--- src/rtl/block_tile_sequencer.sv ---
// rtl/block_tile_sequencer.sv - row-major J x K tile origin sequencer with valid/ready hand-off
//
// Purpose: walks a num_rows x num_cols matrix in J x K tiles. Each tile origin is
// strobed to the extractor (get_start + start_row/start_col). The extracted tile is
// then held for the consumer (blk_valid/blk_ready) until it is accepted.
//
// Ports:
//   clk, rst              clock; asynchronous active-high reset
//   start                 begin a pass (honoured only when idle)
//   num_rows, num_cols    matrix dimensions, latched on an accepted start
//   get_start             one-cycle extractor start strobe
//   start_row, start_col  current tile origin
//   blk_valid, blk_ready  tile hand-off to the consumer
//   busy                  pass in progress
//   done                  one-cycle end-of-pass pulse
//   tile_count            tiles accepted in the current or last pass
module block_tile_sequencer #(
  parameter int J     = 2,
  parameter int K     = 2,
  parameter int DIM_W = 10,
  parameter int CNT_W = 16
) (
  input  logic             clk,
  input  logic             rst,
  input  logic             start,
  input  logic [DIM_W-1:0] num_rows,
  input  logic [DIM_W-1:0] num_cols,
  output logic             get_start,
  output logic [DIM_W-1:0] start_row,
  output logic [DIM_W-1:0] start_col,
  output logic             blk_valid,
  input  logic             blk_ready,
  output logic             busy,
  output logic             done,
  output logic [CNT_W-1:0] tile_count
);

  typedef enum logic [1:0] {
    S_IDLE,
    S_ISSUE,
    S_HOLD,
    S_DONE
  } state_t;

  state_t           r_state;
  state_t           w_next;
  logic [DIM_W-1:0] r_rows;
  logic [DIM_W-1:0] r_cols;
  logic [DIM_W-1:0] r_row;
  logic [DIM_W-1:0] r_col;
  logic [CNT_W-1:0] r_count;

  // One extra bit so origin + stride never wraps before the compare.
  logic [DIM_W:0]   w_col_end;
  logic [DIM_W:0]   w_row_end;
  logic             w_col_last;
  logic             w_row_last;
  logic             w_last;
  logic             w_zero;

  assign w_col_end  = {1'b0, r_col} + (DIM_W+1)'(K);
  assign w_row_end  = {1'b0, r_row} + (DIM_W+1)'(J);
  assign w_col_last = (w_col_end >= {1'b0, r_cols});
  assign w_row_last = (w_row_end >= {1'b0, r_rows});
  assign w_last     = w_col_last && w_row_last;
  assign w_zero     = (num_rows == '0) || (num_cols == '0);

  always_ff @(posedge clk or posedge rst) begin
    if (rst) begin
      r_state <= S_IDLE;
    end else begin
      r_state <= w_next;
    end
  end

  always_comb begin
    w_next = r_state;
    case (r_state)
      S_IDLE: begin
        if (start) begin
          w_next = w_zero ? S_DONE : S_ISSUE;
        end
      end
      S_ISSUE: w_next = S_HOLD;
      S_HOLD: begin
        if (blk_ready) begin
          w_next = w_last ? S_DONE : S_ISSUE;
        end
      end
      S_DONE:  w_next = S_IDLE;
      default: w_next = S_IDLE;
    endcase
  end

  always_ff @(posedge clk or posedge rst) begin
    if (rst) begin
      r_rows  <= '0;
      r_cols  <= '0;
      r_row   <= '0;
      r_col   <= '0;
      r_count <= '0;
    end else begin
      if (r_state == S_IDLE && start) begin
        r_rows  <= num_rows;
        r_cols  <= num_cols;
        r_row   <= '0;
        r_col   <= '0;
        r_count <= '0;
      end else if (r_state == S_HOLD && blk_ready) begin
        r_count <= r_count + 1'b1;
        // The last tile's origin is left in place so it stays visible after the pass.
        if (!w_last) begin
          if (!w_col_last) begin
            r_col <= w_col_end[DIM_W-1:0];
          end else begin
            r_col <= '0;
            r_row <= w_row_end[DIM_W-1:0];
          end
        end
      end
    end
  end

  assign get_start  = (r_state == S_ISSUE);
  assign blk_valid  = (r_state == S_HOLD);
  assign done       = (r_state == S_DONE);
  assign busy       = (r_state != S_IDLE);
  assign start_row  = r_row;
  assign start_col  = r_col;
  assign tile_count = r_count;

endmodule

--- config.mk ---
export PLATFORM = asap7
export DESIGN_NAME = block_tile_sequencer
export DESIGN_NICKNAME = d
export VERILOG_FILES = /design/src/rtl/block_tile_sequencer.sv
export SDC_FILE = /design/constraint.sdc
export NUM_CORES = 1
export LEC_CHECK = 0
export BUFFER_PORTS_ARGS = -buffer_cell BUFx2_ASAP7_75t_R
export CORE_ASPECT_RATIO = 0.6
export CORE_MARGIN = 0.75
export CORE_UTILIZATION = 52
export CORNER = BC
export DETAILED_ROUTE_END_ITERATION = 10
export PLACE_DENSITY = 0.78
export SYNTH_ARGS = -nofsm -noshare
export SYNTH_HDL_FRONTEND = slang
export SYNTH_SLANG_ARGS = --single-unit
--- constraint.sdc ---
# times in ps, capacitances in fF
create_clock -name clk -period 270 [get_ports clk]
set_clock_uncertainty 10 [all_clocks]
set_input_delay 27 -clock clk [delete_from_list [all_inputs] [get_ports clk]]
set_output_delay 27 -clock clk [all_outputs]
set_load 1 [all_outputs]
* Word level (Yosys, flattened, before mapping)
Index checks and enable logic that the tools add are counted.
Storage, ports and cells: output and inout port bits 40, input port bits 24, bits in registers 58
Cells by class: reduce and logical (&&, ||, !) cells 13, add/subtract/negate cells 3, magnitude comparators 2, eq/ne operators 6, muxes and demuxes 15
Operators with widths (count):
- 10-bit 2-to-1 mux | 8
- 16-bit 2-to-1 mux | 2
- 10-bit by 2-bit adder with 11-bit output, second input constant | 2
- 11-bit by 10-bit >= comparator with 1-bit output | 2
- 10-bit zero test | 2
- 16-bit by 1-bit adder with 16-bit output, second input constant | 1
- 2-bit 2-to-1 mux | 4
- 2-bit case mux with 4 select lines | 1
- 2-bit nonzero test | 3
- 2-bit equality test, second input constant | 2
- 2-bit by 1-bit != test with 1-bit output, second input constant | 2
- 2-bit AND reduction | 2
- 1-bit logical AND | 3
- 3-bit AND reduction | 1
- 2-bit by 1-bit equality test with 1-bit output, second input constant | 1
- 2-bit zero test | 1
- 2-bit != test, second input constant | 1
- 1-bit logical OR | 1

* Longest topological paths before layout
Gate-level depths: netlist of run 1.
depth after elaboration 6, mapped depth 11, depth with buffers taken out 8

* Worst setup path after synthesis of run 1
Ideal clock, no wire load.
path kind register to register, start register r_count[0] (netlist: tile_count[0]), end register r_count[15] (netlist: tile_count[15]), data arrival time 279.7 ps, path slack -34.3 ps, path buffers 0, stages on the path, launching flop included 9, clock period less this slack 304.3 ps, required time 245.4 ps, path through DFFASRHQNx1 -> OR3x1 -> OR5x1 -> OR5x1 -> OR5x1 -> OR3x1 -> OR2x2 -> XNOR2x1 -> AND2x4
Between the ends: cells in the longest elaborated chain, start to end 3
Ends and longest elaborated chain:
- start: declaration | line 51 | logic [CNT_W-1:0] r_count;
- start signal: assignment | line 110 | r_count <= r_count + 1'b1;
- 16-bit by 1-bit adder with 16-bit output | line 110
- 16-bit 2-to-1 mux | line 109 | end else if (r_state == S_HOLD && blk_ready) begin
- 16-bit 2-to-1 mux | line 103 | if (r_state == S_IDLE && start) begin
No other way between the ends. The select of a mux whose other input is x is not followed. A chain may end at the register's enable or synchronous reset.

* Worst setup path in the final report of run 1
start register r_col[4] (netlist: start_col[4]), end register r_row[5] (netlist: start_row[5])
Between the ends: cells in the longest elaborated chain, start to end 5
Ends and longest elaborated chain:
- start: declaration | line 50 | logic [DIM_W-1:0] r_col;
- start signal: assignment | line 114 | r_col <= w_col_end[DIM_W-1:0];
- 10-bit by 2-bit adder with 11-bit output * | line 61 | assign w_col_end = {1'b0, r_col} + (DIM_W+1)'(K);
- 11-bit by 10-bit >= comparator with 1-bit output * | line 63 | assign w_col_last = (w_col_end >= {1'b0, r_cols});
- 1-bit logical AND | line 65 | assign w_last = w_col_last && w_row_last;
- 2-bit by 1-bit != test with 1-bit output (no line)
- 3-bit AND reduction (no line) *
- end signal: assignment | line 117 | r_row <= w_row_end[DIM_W-1:0];
- end: declaration | line 49 | logic [DIM_W-1:0] r_row;
Mark *: on every way between the ends. The rest lies on a longest branch, timed or not.

==> implementation parameters, run 1 <==
Parameter                              Value

GRT
  Wire length of the first global-routing pass ... roughly 1.9 mm
  Global route overflow ... 0
  Maximum number of pins on one net before global-route repair ... 57
  Vias in the first global route ... ~3900
  Combined global-route utilization of all metal layers ... 0.113

Route
  M3 routed wirelength ... approximately 540 µm
  Total number of vias ... approximately 4400
  M4 Wirelength ... around 160 µm
  Number of optimization iterations in the first detailed-route pass ... 4
  Remaining number of nets flagged by the antenna check after routing ... 0
  Number of remaining DRC errors ... 0
  Routed wire length ... between 1 and 1.5 mm
  Vias per Instance ... just over 7
  Count of routing violations after the opening detailed-route iteration ... roughly 140
  Average wire per standard cell ... about 1.9 µm
  Wire length on M2 ... roughly 500 µm

CTS
  Clock input transition at the sequential cells of the worst setup and hold paths ... ~23 ps
  Total clock buffers created by CTS ... 5
  Sinks on the clock net ... between 50 and 60
  Buffer type at the clock tree root ... BUFx4
  Number of buffers on the longest clock path ... 2
  Clk Latency, worst-skew pair ... 47 ps
  Number of levels in the clock H-tree ... 2
  CTS tree ... built

Setup path
  Worst setup path class ... flip-flop to flip-flop
  CP startpoint kind ... flip-flop
  Largest delay share family, worst path ... simple AND/OR/NAND/NOR gates
  Endpoint of the worst setup timing path ... start_row[5]$_DFFE_PP0P_
  Worst path arrival time ... a little over 300 ps
  Reg-to-Reg End ... start_row[5]$_DFFE_PP0P_
  Launching instance or port of the critical path ... start_col[4]$_DFFE_PP0P_
  Count of cell instances traversed by the critical path ... 9
  Number of cell instances on the worst register-to-register path ... 9
  Slowest stage cell on the critical path ... DFFASRHQNx1
  Critical-path cell list ... OR4x1 > OA211x2 > AO221x1 > AND4x1 > OR3x1 > NAND2x1 > BUFx6f > AND5x2 > AO21x1
  Crit end category ... flip-flop
  Worst reg2reg path startpoint ... start_col[4]$_DFFE_PP0P_
  Maximum fanout count along the critical path ... 11
  Required time at the worst-slack endpoint ... around 290 ps
  Register-to-register path setup slack ... -12 ps
  Largest stage delay on the critical path ... around 46 ps
  Combined buffer and inverter count along the critical path ... 1

Cells and area
  Final-stage net count ... 597
  Flip-flop and latch area ... approximately 21 µm²
  Area growth from synthesis to final layout ... 30.3%
  Commonest cells after routing, fill and taps aside ... BUFx2, DFFASRHQNx1, TIEHIx1, BUFx3, INVx1
  Number of inserted diodes ... 0
  Most common cell after layout, fill and taps aside ... BUFx2
  Area of the multi-input gates ... 26.9 µm²
  Share of layout cells above drive strength 1 ... 0.437
  Fillcell total ... about 530

STA
  Worst slack on hold paths ... 0.469 ps
  Max Freq ... between 3000 and 4000 MHz
  Number of pins with negative max-slew slack in the final report ... 0
  Actual transition at the worst max-transition pin ... between 100 and 150 ps
  Unrepaired setup endpoints after global routing ... yes
  Min setup slack post-route ... -11.9 ps
  Headroom to the max-slew limit ... 0.557
  Count of endpoints failing hold in the final timing report ... 0
  Setup violations, final ... 19
  Period utilisation layout ... 1.04
  Min cycle time layout ... approximately 280 ps

Floorplanning
  Number of placement rows ... 28
  Area of the core ... 97.2 µm²
  Number of top-level pins ... 64
  Total Die Area ... 133 µm²
  Floorplan die width ... 14.4 µm
  Y dimension of the die ... between 9 and 10 µm
  Initial core utilization ... 0.532

Run status
  Violated checks ... setup timing
  Run status ... finished, violations left

Hold path
  Hold/Removal Path Class ... input pin to asynchronous set/reset pin

Logic synthesis
  Syn Std Cell Area ... about 52 µm²
  Cell count after synthesis ... between 300 and 400
  Synth unique cells ... 40
  Number of warnings reported in the yosys synthesis log ... 1
  Number of register bits inferred by synthesis ... 56
  Synthesized area divided by synthesized cell count ... 0.135 µm²
  Register area share after synthesis ... 0.411

Run
  Max-cap check violation count ... 0

Power and ir drop
  Power after layout ... 1110 µW
  Worst voltage drop across the vdd grid ... 0.00436 V
  Power per cell area ... 16500 nW/µm²
  Leakage power of the design ... 0.0400 µW

Placed design
  Number of buffers added on ports ... slightly above 60
  Routability congestion estimate from global placement ... 0.586
  HPWL after detailed placement ... between 800 and 900 µm
worst register-to-register path, delay by kind of cell (launching register included):
kind,cells,stage delay (ps)
and+or+nand+nor,5,126
DFF,1,46
AOI/OAI and AO/OA,3,69
buffers and inverters,1,20
metal layers:
metal,part of all wire,global-route usage,vias to the layer above
M5,0.019,0.0207,0
M2,0.40,0.305,2377
M1,-,-,1643
M4,0.13,0.0301,46
M6,0,0,0
M7,0,0,-
M3,0.44,0.197,377
registers in the layout, indices dropped and copies added, names as in the netlist:
| signal | count |
|---|---|
| tile_count | 16 |
| r_cols | 10 |
| r_rows | 10 |
| start_col | 9 |
| start_row | 9 |
| r_state | 2 |
worst min-delay path by stage:
stage	slack, ps	to	start
finish	0.5	tile_count[15]$_DFFE_PP0P_	rst
CTS	1	r_cols[5]$_DFFE_PP0P_	num_cols[5]
global placement	35	r_cols[3]$_DFFE_PP0P_	num_cols[3]
floorplan	22	r_cols[9]$_DFFE_PP0P_	num_cols[9]
detailed placement	35	r_cols[8]$_DFFE_PP0P_	num_cols[8]
global route	3	tile_count[0]$_DFFE_PP0P_	rst
through the flow:
step / util / worst slack, ps / instances / instance area, µm² / setup TNS, ps
3_5_place_dp: 0.651 / -7.99 / 581 / 63.2 / -72.2
2_1_floorplan: - / -23.6 / 438 / 54.5 / -230
6_report: 0.693 / -11.9 / 630 / 67.4 / -133
4_1_cts: 0.689 / -8.51 / 626 / 67.0 / -81.3
3_3_place_gp: 0.651 / -4.12 / 581 / 63.2 / -27.3
5_1_grt: 0.693 / -15.7 / 630 / 67.4 / -221
cell usage after synthesis, drive strengths merged:
master,instances,share of area
OA211,9,0.020
AO32,2,0.0045
OA21,32,0.063
BUF,24,0.037
INV,47,0.040
OR2,12,0.020
OA33,1,0.0028
OR3,25,0.042
OR4,11,0.022
OA31,1,0.0042
OR5,5,0.011
NAND2,38,0.065
AOI21,3,0.0068
AO211,1,0.0045
AO22,3,0.0076
NAND3,1,0.0031
OAI22,3,0.0085
OAI21,4,0.0090
AND3,23,0.039
AND5,1,0.0023
AO33,1,0.0028
TIEHI,1,0.00085
DFFASRHQN,56,0.41
TIELO,1,0.00085
NOR3,3,0.0093
AO221,10,0.028
AND4,6,0.012
XOR2,1,0.0031
XNOR2,9,0.028
NOR2,17,0.029
MAJ,4,0.010
OA22,4,0.011
AO21,13,0.022
AND2,10,0.018
power breakdown:
part	internal (µW)	leakage [µW]	switching [µW]	total (µW)
registers	342	0.00608	60.3	402
logic	277	0.0332	262	539
clock network	66.5	0.000663	107	173
area by class of cell:
| cell class | count | share of cell area |
|---|---|---|
| Timing Repair Buffer | 151 | 0.181 |
| Clock inverter | 2 | 0.00260 |
| Inverter | 47 | 0.0305 |
| Tap cell | 56 | 0.0242 |
| Multi-Input combinational cell | 254 | 0.399 |
| Clock buffer | 6 | 0.0102 |
| Tie cell | 58 | 0.0377 |
| Sequential cell | 56 | 0.315 |
kinds of logic after synthesis:
logic type,share of synthesized area
compound gates,0.196
xor+xnor,0.0313
fa+ha+maj,0.0102
buf+inv,0.0767
flops,0.411
other cells,0.00169
simple gates,0.273
repair_timing:
action / in CTS / in global routing
gates resized for setup: 3 / 2
hold endpoints to repair: 20 / 1
setup buffers: 2 / 3
gates cloned: 1 / 0
hold buffers: 34 / 1
pin swaps: 6 / 7
setup endpoints to repair: 17 / 21
(Power assumes the default switching activity.)
==> run 2, diff against run 1 <==
--- a/config.mk
+++ b/config.mk
@@ -8,10 +8,10 @@
 export BUFFER_PORTS_ARGS = -buffer_cell BUFx2_ASAP7_75t_R
 export CORE_ASPECT_RATIO = 0.6
 export CORE_MARGIN = 0.75
-export CORE_UTILIZATION = 52
+export CORE_UTILIZATION = 55
 export CORNER = BC
 export DETAILED_ROUTE_END_ITERATION = 10
-export PLACE_DENSITY = 0.78
+export PLACE_DENSITY = 0.79
 export SYNTH_ARGS = -nofsm -noshare
 export SYNTH_HDL_FRONTEND = slang
 export SYNTH_SLANG_ARGS = --single-unit
==> constraint.sdc (replaced) <==
# times in ps, capacitances in fF
create_clock -name clk -period 350 [get_ports clk]
set_clock_uncertainty 10 [all_clocks]
set_input_delay 35 -clock clk [delete_from_list [all_inputs] [get_ports clk]]
set_output_delay 35 -clock clk [all_outputs]
set_load 1 [all_outputs]
==> implementation parameters, run 2 (synthesized netlist as in run 1, its figures left out) <==
Parameter                              Value

Placed design
  Number of buffers added on ports ... between 60 and 70
  HPWL after detailed placement ... 801 µm
  Worst setup slack after placement ... approximately 34 ps
  Routability congestion estimate from global placement ... 0.574
  Post-detailed-placement cell area ... around 59 µm²

Hold path
  Start point of the worst min-delay path ... num_rows[4]
  Hold/Removal Path Class ... input pin to flip-flop
  End point of the most critical hold path ... r_rows[4]$_DFFE_PP0P_
  Worst hold path cell count ... 3

Floorplanning
  Initial core utilization ... 0.568
  Total Die Area ... around 130 µm²
  Number of placement rows ... 27
  Y dimension of the die ... 9.01 µm
  Floorplan die width ... roughly 14 µm
  Number of top-level pins ... 64
  Area of the core ... about 91 µm²

Power and ir drop
  Worst voltage drop across the vdd grid ... ~0.0036 V
  Leakage power of the design ... approximately 0.032 µW
  Power per cell area ... roughly 13000 nW/µm²
  Power after layout ... around 820 µW

Setup path
  Maximum fanout count along the critical path ... 12
  Register-to-register path setup slack ... 27 ps
  Worst path arrival time ... 346 ps
  Worst reg2reg path startpoint ... start_col[4]$_DFFE_PP0P_
  Launching instance or port of the critical path ... start_col[4]$_DFFE_PP0P_
  Worst setup path class ... flip-flop to flip-flop
  Required time at the worst-slack endpoint ... around 370 ps
  Crit end category ... flip-flop
  Reg-to-Reg End ... start_row[5]$_DFFE_PP0P_
  CP startpoint kind ... flip-flop
  Number of cell instances on the worst register-to-register path ... 9

Route
  Average wire per standard cell ... 1.94 µm
  Remaining number of nets flagged by the antenna check after routing ... 0
  Number of optimization iterations in the first detailed-route pass ... 4
  Total number of vias ... ~4100
  Routed wire length ... 1.08 mm
  Vias per Instance ... around 7.4
  Count of routing violations after the opening detailed-route iteration ... roughly 170
  Number of remaining DRC errors ... 0

Cells and area
  Number of inserted diodes ... 0
  Area growth from synthesis to final layout ... 18.0%
  Fin area ... 61.0 µm²
  Most common cell after layout, fill and taps aside ... BUFx2
  Commonest cells after routing, fill and taps aside ... BUFx2, DFFASRHQNx1, TIEHIx1, INVx1, NAND2x1
  Core Util, Final ... 0.671
  Flip-flop count of the largest register, all copies and words added ... 16
  Share of layout cells above drive strength 1 ... 0.350
  Final-stage net count ... approximately 530

Run
  Max-cap check violation count ... 0

CTS
  Clock input transition at the sequential cells of the worst setup and hold paths ... approximately 23 ps
  Number of buffers on the longest clock path ... 2
  CTS tree ... built
  Buffer type at the clock tree root ... BUFx4
  Sinks on the clock net ... between 50 and 60
  Number of levels in the clock H-tree ... 2
  Total clock buffers created by CTS ... 5
  Clk Latency, worst-skew pair ... ~45 ps

STA
  Actual transition at the worst max-transition pin ... 130 ps
  Min setup slack post-route ... roughly 27 ps
  Number of pins with negative max-slew slack in the final report ... 0
  Setup violations, final ... 0
  Headroom to the max-slew limit ... 0.593
  Sum of negative setup slack ... 0 ps
  Max Freq ... between 3000 and 4000 MHz
  Min cycle time layout ... 323 ps
  Period utilisation layout ... 0.924
  Count of endpoints failing hold in the final timing report ... 0
  Unrepaired setup endpoints after global routing ... no

GRT
  Global route overflow ... 0
  Wire length of the first global-routing pass ... 1.73 mm
  Vias in the first global route ... 3642
  Combined global-route utilization of all metal layers ... 0.109
  Maximum number of pins on one net before global-route repair ... 57

Run status
  Run status ... complete, no violations
[run 2: cell count changes in the layout (fill, tap and decap cells not counted), moves of 2 or more]
| cell | change |
|---|---|
| BUFx6f | -5 |
| BUFx2 | -21 |
| INVx4 | -2 |
| BUFx3 | -40 |
[run 2: how the worst max path moves through the flow]
stage / endpoint / slack (ps)
after detailed placement: start_row[5]$_DFFE_PP0P_ / 34
after CTS: start_row[5]$_DFFE_PP0P_ / 29
after floorplan: tile_count[15]$_DFFE_PP0P_ / 46
after global routing: start_row[5]$_DFFE_PP0P_ / 19
final: start_row[5]$_DFFE_PP0P_ / 27
after global placement: start_row[5]$_DFFE_PP0P_ / 39
[run 2: cell type report]
class / instances / area, µm²
multi-input combinational: 253 / 26.4
inverter: 47 / 2.06
clock buffer: 7 / 0.860
tap: 54 / 1.57
sequential: 56 / 21.2
fill: 474 / 30.0
tie: 58 / 2.54
timing repair buffer: 84 / 6.31
[run 2: layer usage]
metal | share of wire | wire length [µm] | up-vias | global-route usage
M7 | 0 | 0 | - | 0
M6 | 0 | 0 | 0 | 0
M5 | 0.030 | 32 | 0 | 0.0235
M4 | 0.14 | 148 | 51 | 0.0356
M3 | 0.45 | 492 | 351 | 0.201
M2 | 0.38 | 411 | 2209 | 0.272
M1 | - | - | 1503 | -
[run 2: power by group]
group	switching [µW]	internal (µW)	total [µW]	leakage, µW
Combinational	174	182	356	0.0251
Clock	73.7	60.3	134	0.000685
Sequential	63.2	264	327	0.00608
[run 2: worst max-delay path, cell delays in order (launching register included)]
cell and delay, ps:
DFFASRHQNx1 54, OR4x1 56, OA211x2 43, AO221x1 25, AND2x2 16, OR3x1 25, NAND2x1 14, BUFx3 22
AND5x1 31, AO21x1 12
[run 2: repair_timing]
item                      in CTS  in global routing
resized for setup              0                  0
setup buffers                  0                  0
hold buffers                  14                  0
hold endpoints to repair      14                  0
[run 2: per-stage QoR]
stage / hold WS (ps) / cells
2_1_floorplan: 29.9 / 438
3_3_place_gp: 38.3 / 538
3_5_place_dp: 38.3 / 538
4_1_cts: 4.99 / 559
5_1_grt: 3.86 / 559
6_report: 4.83 / 559
==> run 3, diff against run 2 <==
--- a/config.mk
+++ b/config.mk
@@ -11,6 +11,7 @@
 export CORE_UTILIZATION = 55
 export CORNER = BC
 export DETAILED_ROUTE_END_ITERATION = 10
+export HOLD_SLACK_MARGIN = 10.0
 export PLACE_DENSITY = 0.79
 export SYNTH_ARGS = -nofsm -noshare
 export SYNTH_HDL_FRONTEND = slang
==> implementation parameters, run 3 (synthesized netlist as in run 1, its figures left out) <==
Parameter                              Value

GRT
  Wire length of the first global-routing pass ... about 1.8 mm
  Maximum number of pins on one net before global-route repair ... between 50 and 60
  GR Util M2 ... 0.278
  Vias in the first global route ... approximately 3800
  Busiest layer in global routing ... M2
  Combined global-route utilization of all metal layers ... 0.112
  M4 capacity usage during global routing ... 0.0343
  Routing usage on M3 ... 0.215
  Global route overflow ... 0

Power and ir drop
  Leakage power of the design ... between 0.03 and 0.04 µW
  Share of total power in the clock network ... 0.163
  Worst voltage drop across the vdd grid ... 0.00380 V
  P_sw ... around 310 µW
  Power per cell area ... 13200 nW/µm²
  Power share of the combinational group ... 0.439
  Internal cell power ... ~510 µW
  Switching part of the total power ... 0.380
  Flop pwr share ... 0.398

Route
  Number of optimization iterations in the first detailed-route pass ... 4
  Average wire per standard cell ... between 1.5 and 2 µm
  Routed wire length ... 1.12 mm
  Count of routing violations after the opening detailed-route iteration ... between 100 and 150
  Vias per Instance ... slightly above 7
  Total number of vias ... about 4200
  Number of remaining DRC errors ... 0
  Remaining number of nets flagged by the antenna check after routing ... 0

CTS
  Gates resized, CTS repair ... 0
  Clk Latency, worst-skew pair ... roughly 45 ps
  Buffer type at the clock tree root ... BUFx4
  Total clock buffers created by CTS ... 5
  Clock input transition at the sequential cells of the worst setup and hold paths ... ~23 ps
  Sinks on the clock net ... between 50 and 60
  CTS tree ... built
  Number of buffers on the longest clock path ... 2
  Number of levels in the clock H-tree ... 2

STA
  Period utilisation layout ... 0.923
  Worst slack on hold paths ... ~12 ps
  Count of endpoints failing hold in the final timing report ... 0
  Sum of negative setup slack ... 0 ps
  Number of pins with negative max-slew slack in the final report ... 0
  Unrepaired setup endpoints after global routing ... no
  Actual transition at the worst max-transition pin ... 139 ps
  Min setup slack post-route ... around 27 ps
  Max Freq ... just over 3000 MHz
  Min cycle time layout ... ~320 ps
  Headroom to the max-slew limit ... 0.567
  Setup violations, final ... 0

Cells and area
  Area growth from synthesis to final layout ... 20.8%
  Flip-flop count of the largest register, all copies and words added ... 16
  Commonest cells after routing, fill and taps aside ... BUFx2, DFFASRHQNx1, TIEHIx1, INVx1, NAND2x1
  Fillcell total ... around 470
  Most common cell after layout, fill and taps aside ... BUFx2
  Flip-flop and latch area ... 21.2 µm²
  Area of the multi-input gates ... roughly 26 µm²
  Share of layout cells above drive strength 1 ... 0.375
  Number of inserted diodes ... 0
  Final-stage net count ... 549

Setup path
  Worst path arrival time ... between 300 and 400 ps
  Worst setup path class ... flip-flop to flip-flop
  Combined buffer and inverter count along the critical path ... 1
  Largest delay share family, worst path ... simple AND/OR/NAND/NOR gates
  Largest stage delay on the critical path ... 56 ps
  CP startpoint kind ... flip-flop
  Critical-path cell list ... OR4x1 > OA211x2 > AO221x1 > AND2x2 > OR3x1 > NAND2x1 > BUFx3 > AND5x1 > AO21x1
  Number of cell instances on the worst register-to-register path ... 9
  Slowest stage cell on the critical path ... OR4x1
  Required time at the worst-slack endpoint ... around 370 ps
  Maximum fanout count along the critical path ... 12
  Crit end category ... flip-flop
  Count of cell instances traversed by the critical path ... 9

Floorplanning
  Number of placement rows ... 27
  Initial core utilization ... 0.568
  Y dimension of the die ... 9.01 µm
  Number of top-level pins ... between 60 and 70
  Total Die Area ... 126 µm²
  Area of the core ... 90.9 µm²
  Floorplan die width ... about 14 µm

Hold path
  Worst hold path cell count ... 3
  Hold/Removal Path Class ... input pin to flip-flop

Placed design
  Routability congestion estimate from global placement ... 0.574
  Worst setup slack after placement ... around 34 ps
  HPWL after detailed placement ... about 800 µm
  Number of buffers added on ports ... 61

Run status
  Run status ... complete, no violations

Run
  Max-cap check violation count ... 0
## run 3: cell count changes in the layout (fill, tap and decap cells not counted), sizes merged
cell,change
BUF,+20
## run 3: path summary, 6_finish.rpt
check                                          from                          to  slack, ps
min in group asynchronous                       rst  tile_count[12]$_DFFE_PP0P_         14
max                        start_col[4]$_DFFE_PP0P_    start_row[5]$_DFFE_PP0P_         27
max reg2reg                start_col[4]$_DFFE_PP0P_    start_row[5]$_DFFE_PP0P_         27
min reg2reg                   r_rows[0]$_DFFE_PP0P_       r_rows[0]$_DFFE_PP0P_         39
min                                     num_rows[7]       r_rows[7]$_DFFE_PP0P_         12
max in group asynchronous                       rst    start_col[8]$_DFFE_PP0P_        284
## run 3: layer usage
metal  wire [µm]  vias up
M7             0        -
M6             0        0
M5            31        0
M4           147       49
M3           516      354
M2           426     2267
M1             -     1543
## run 3: timing repair
action / in CTS / in global routing
setup buffers: 0 / 0
hold endpoints to repair: 20 / 0
setup endpoints to repair: 0 / 0
hold buffers: 34 / 0
## run 3: worst reg2reg max path: cells and delay by family (launching register included)
family	cells	stage delay, ps
buffers and inverters	1	22
AND/OR/NAND/NOR	5	144
flip-flops	1	54
AO/OA/AOI/OAI	3	81
## run 3: stage by stage
stage / total power [µW] / cells / util / instance area, µm²
floorplan: 638 / 438 / - / 54.1
global placement: 676 / 538 / 0.650 / 59.1
detailed placement: 681 / 538 / 0.650 / 59.1
CTS: 819 / 579 / 0.687 / 62.4
global route: 850 / 579 / 0.687 / 62.4
finish: 822 / 579 / 0.687 / 62.4
## run 3: power by group through the flow
stage                     logic [µW]  clock network, µW  registers (µW)
after detailed placement         348                  0             333
after global routing             378                141             331
final                            361                134             327
after global placement           345                  0             332
after floorplan                  323                  0             315
after CTS                        358                135             327
## run 3: final cells by class
| class | count | share of cell area |
|---|---|---|
| Inverter | 47 | 0.0329 |
| Clock buffer | 7 | 0.0138 |
| Multi-Input combinational cell | 253 | 0.423 |
| Tie cell | 58 | 0.0406 |
| Timing Repair Buffer | 104 | 0.124 |
| Sequential cell | 56 | 0.340 |
| Tap cell | 54 | 0.0252 |
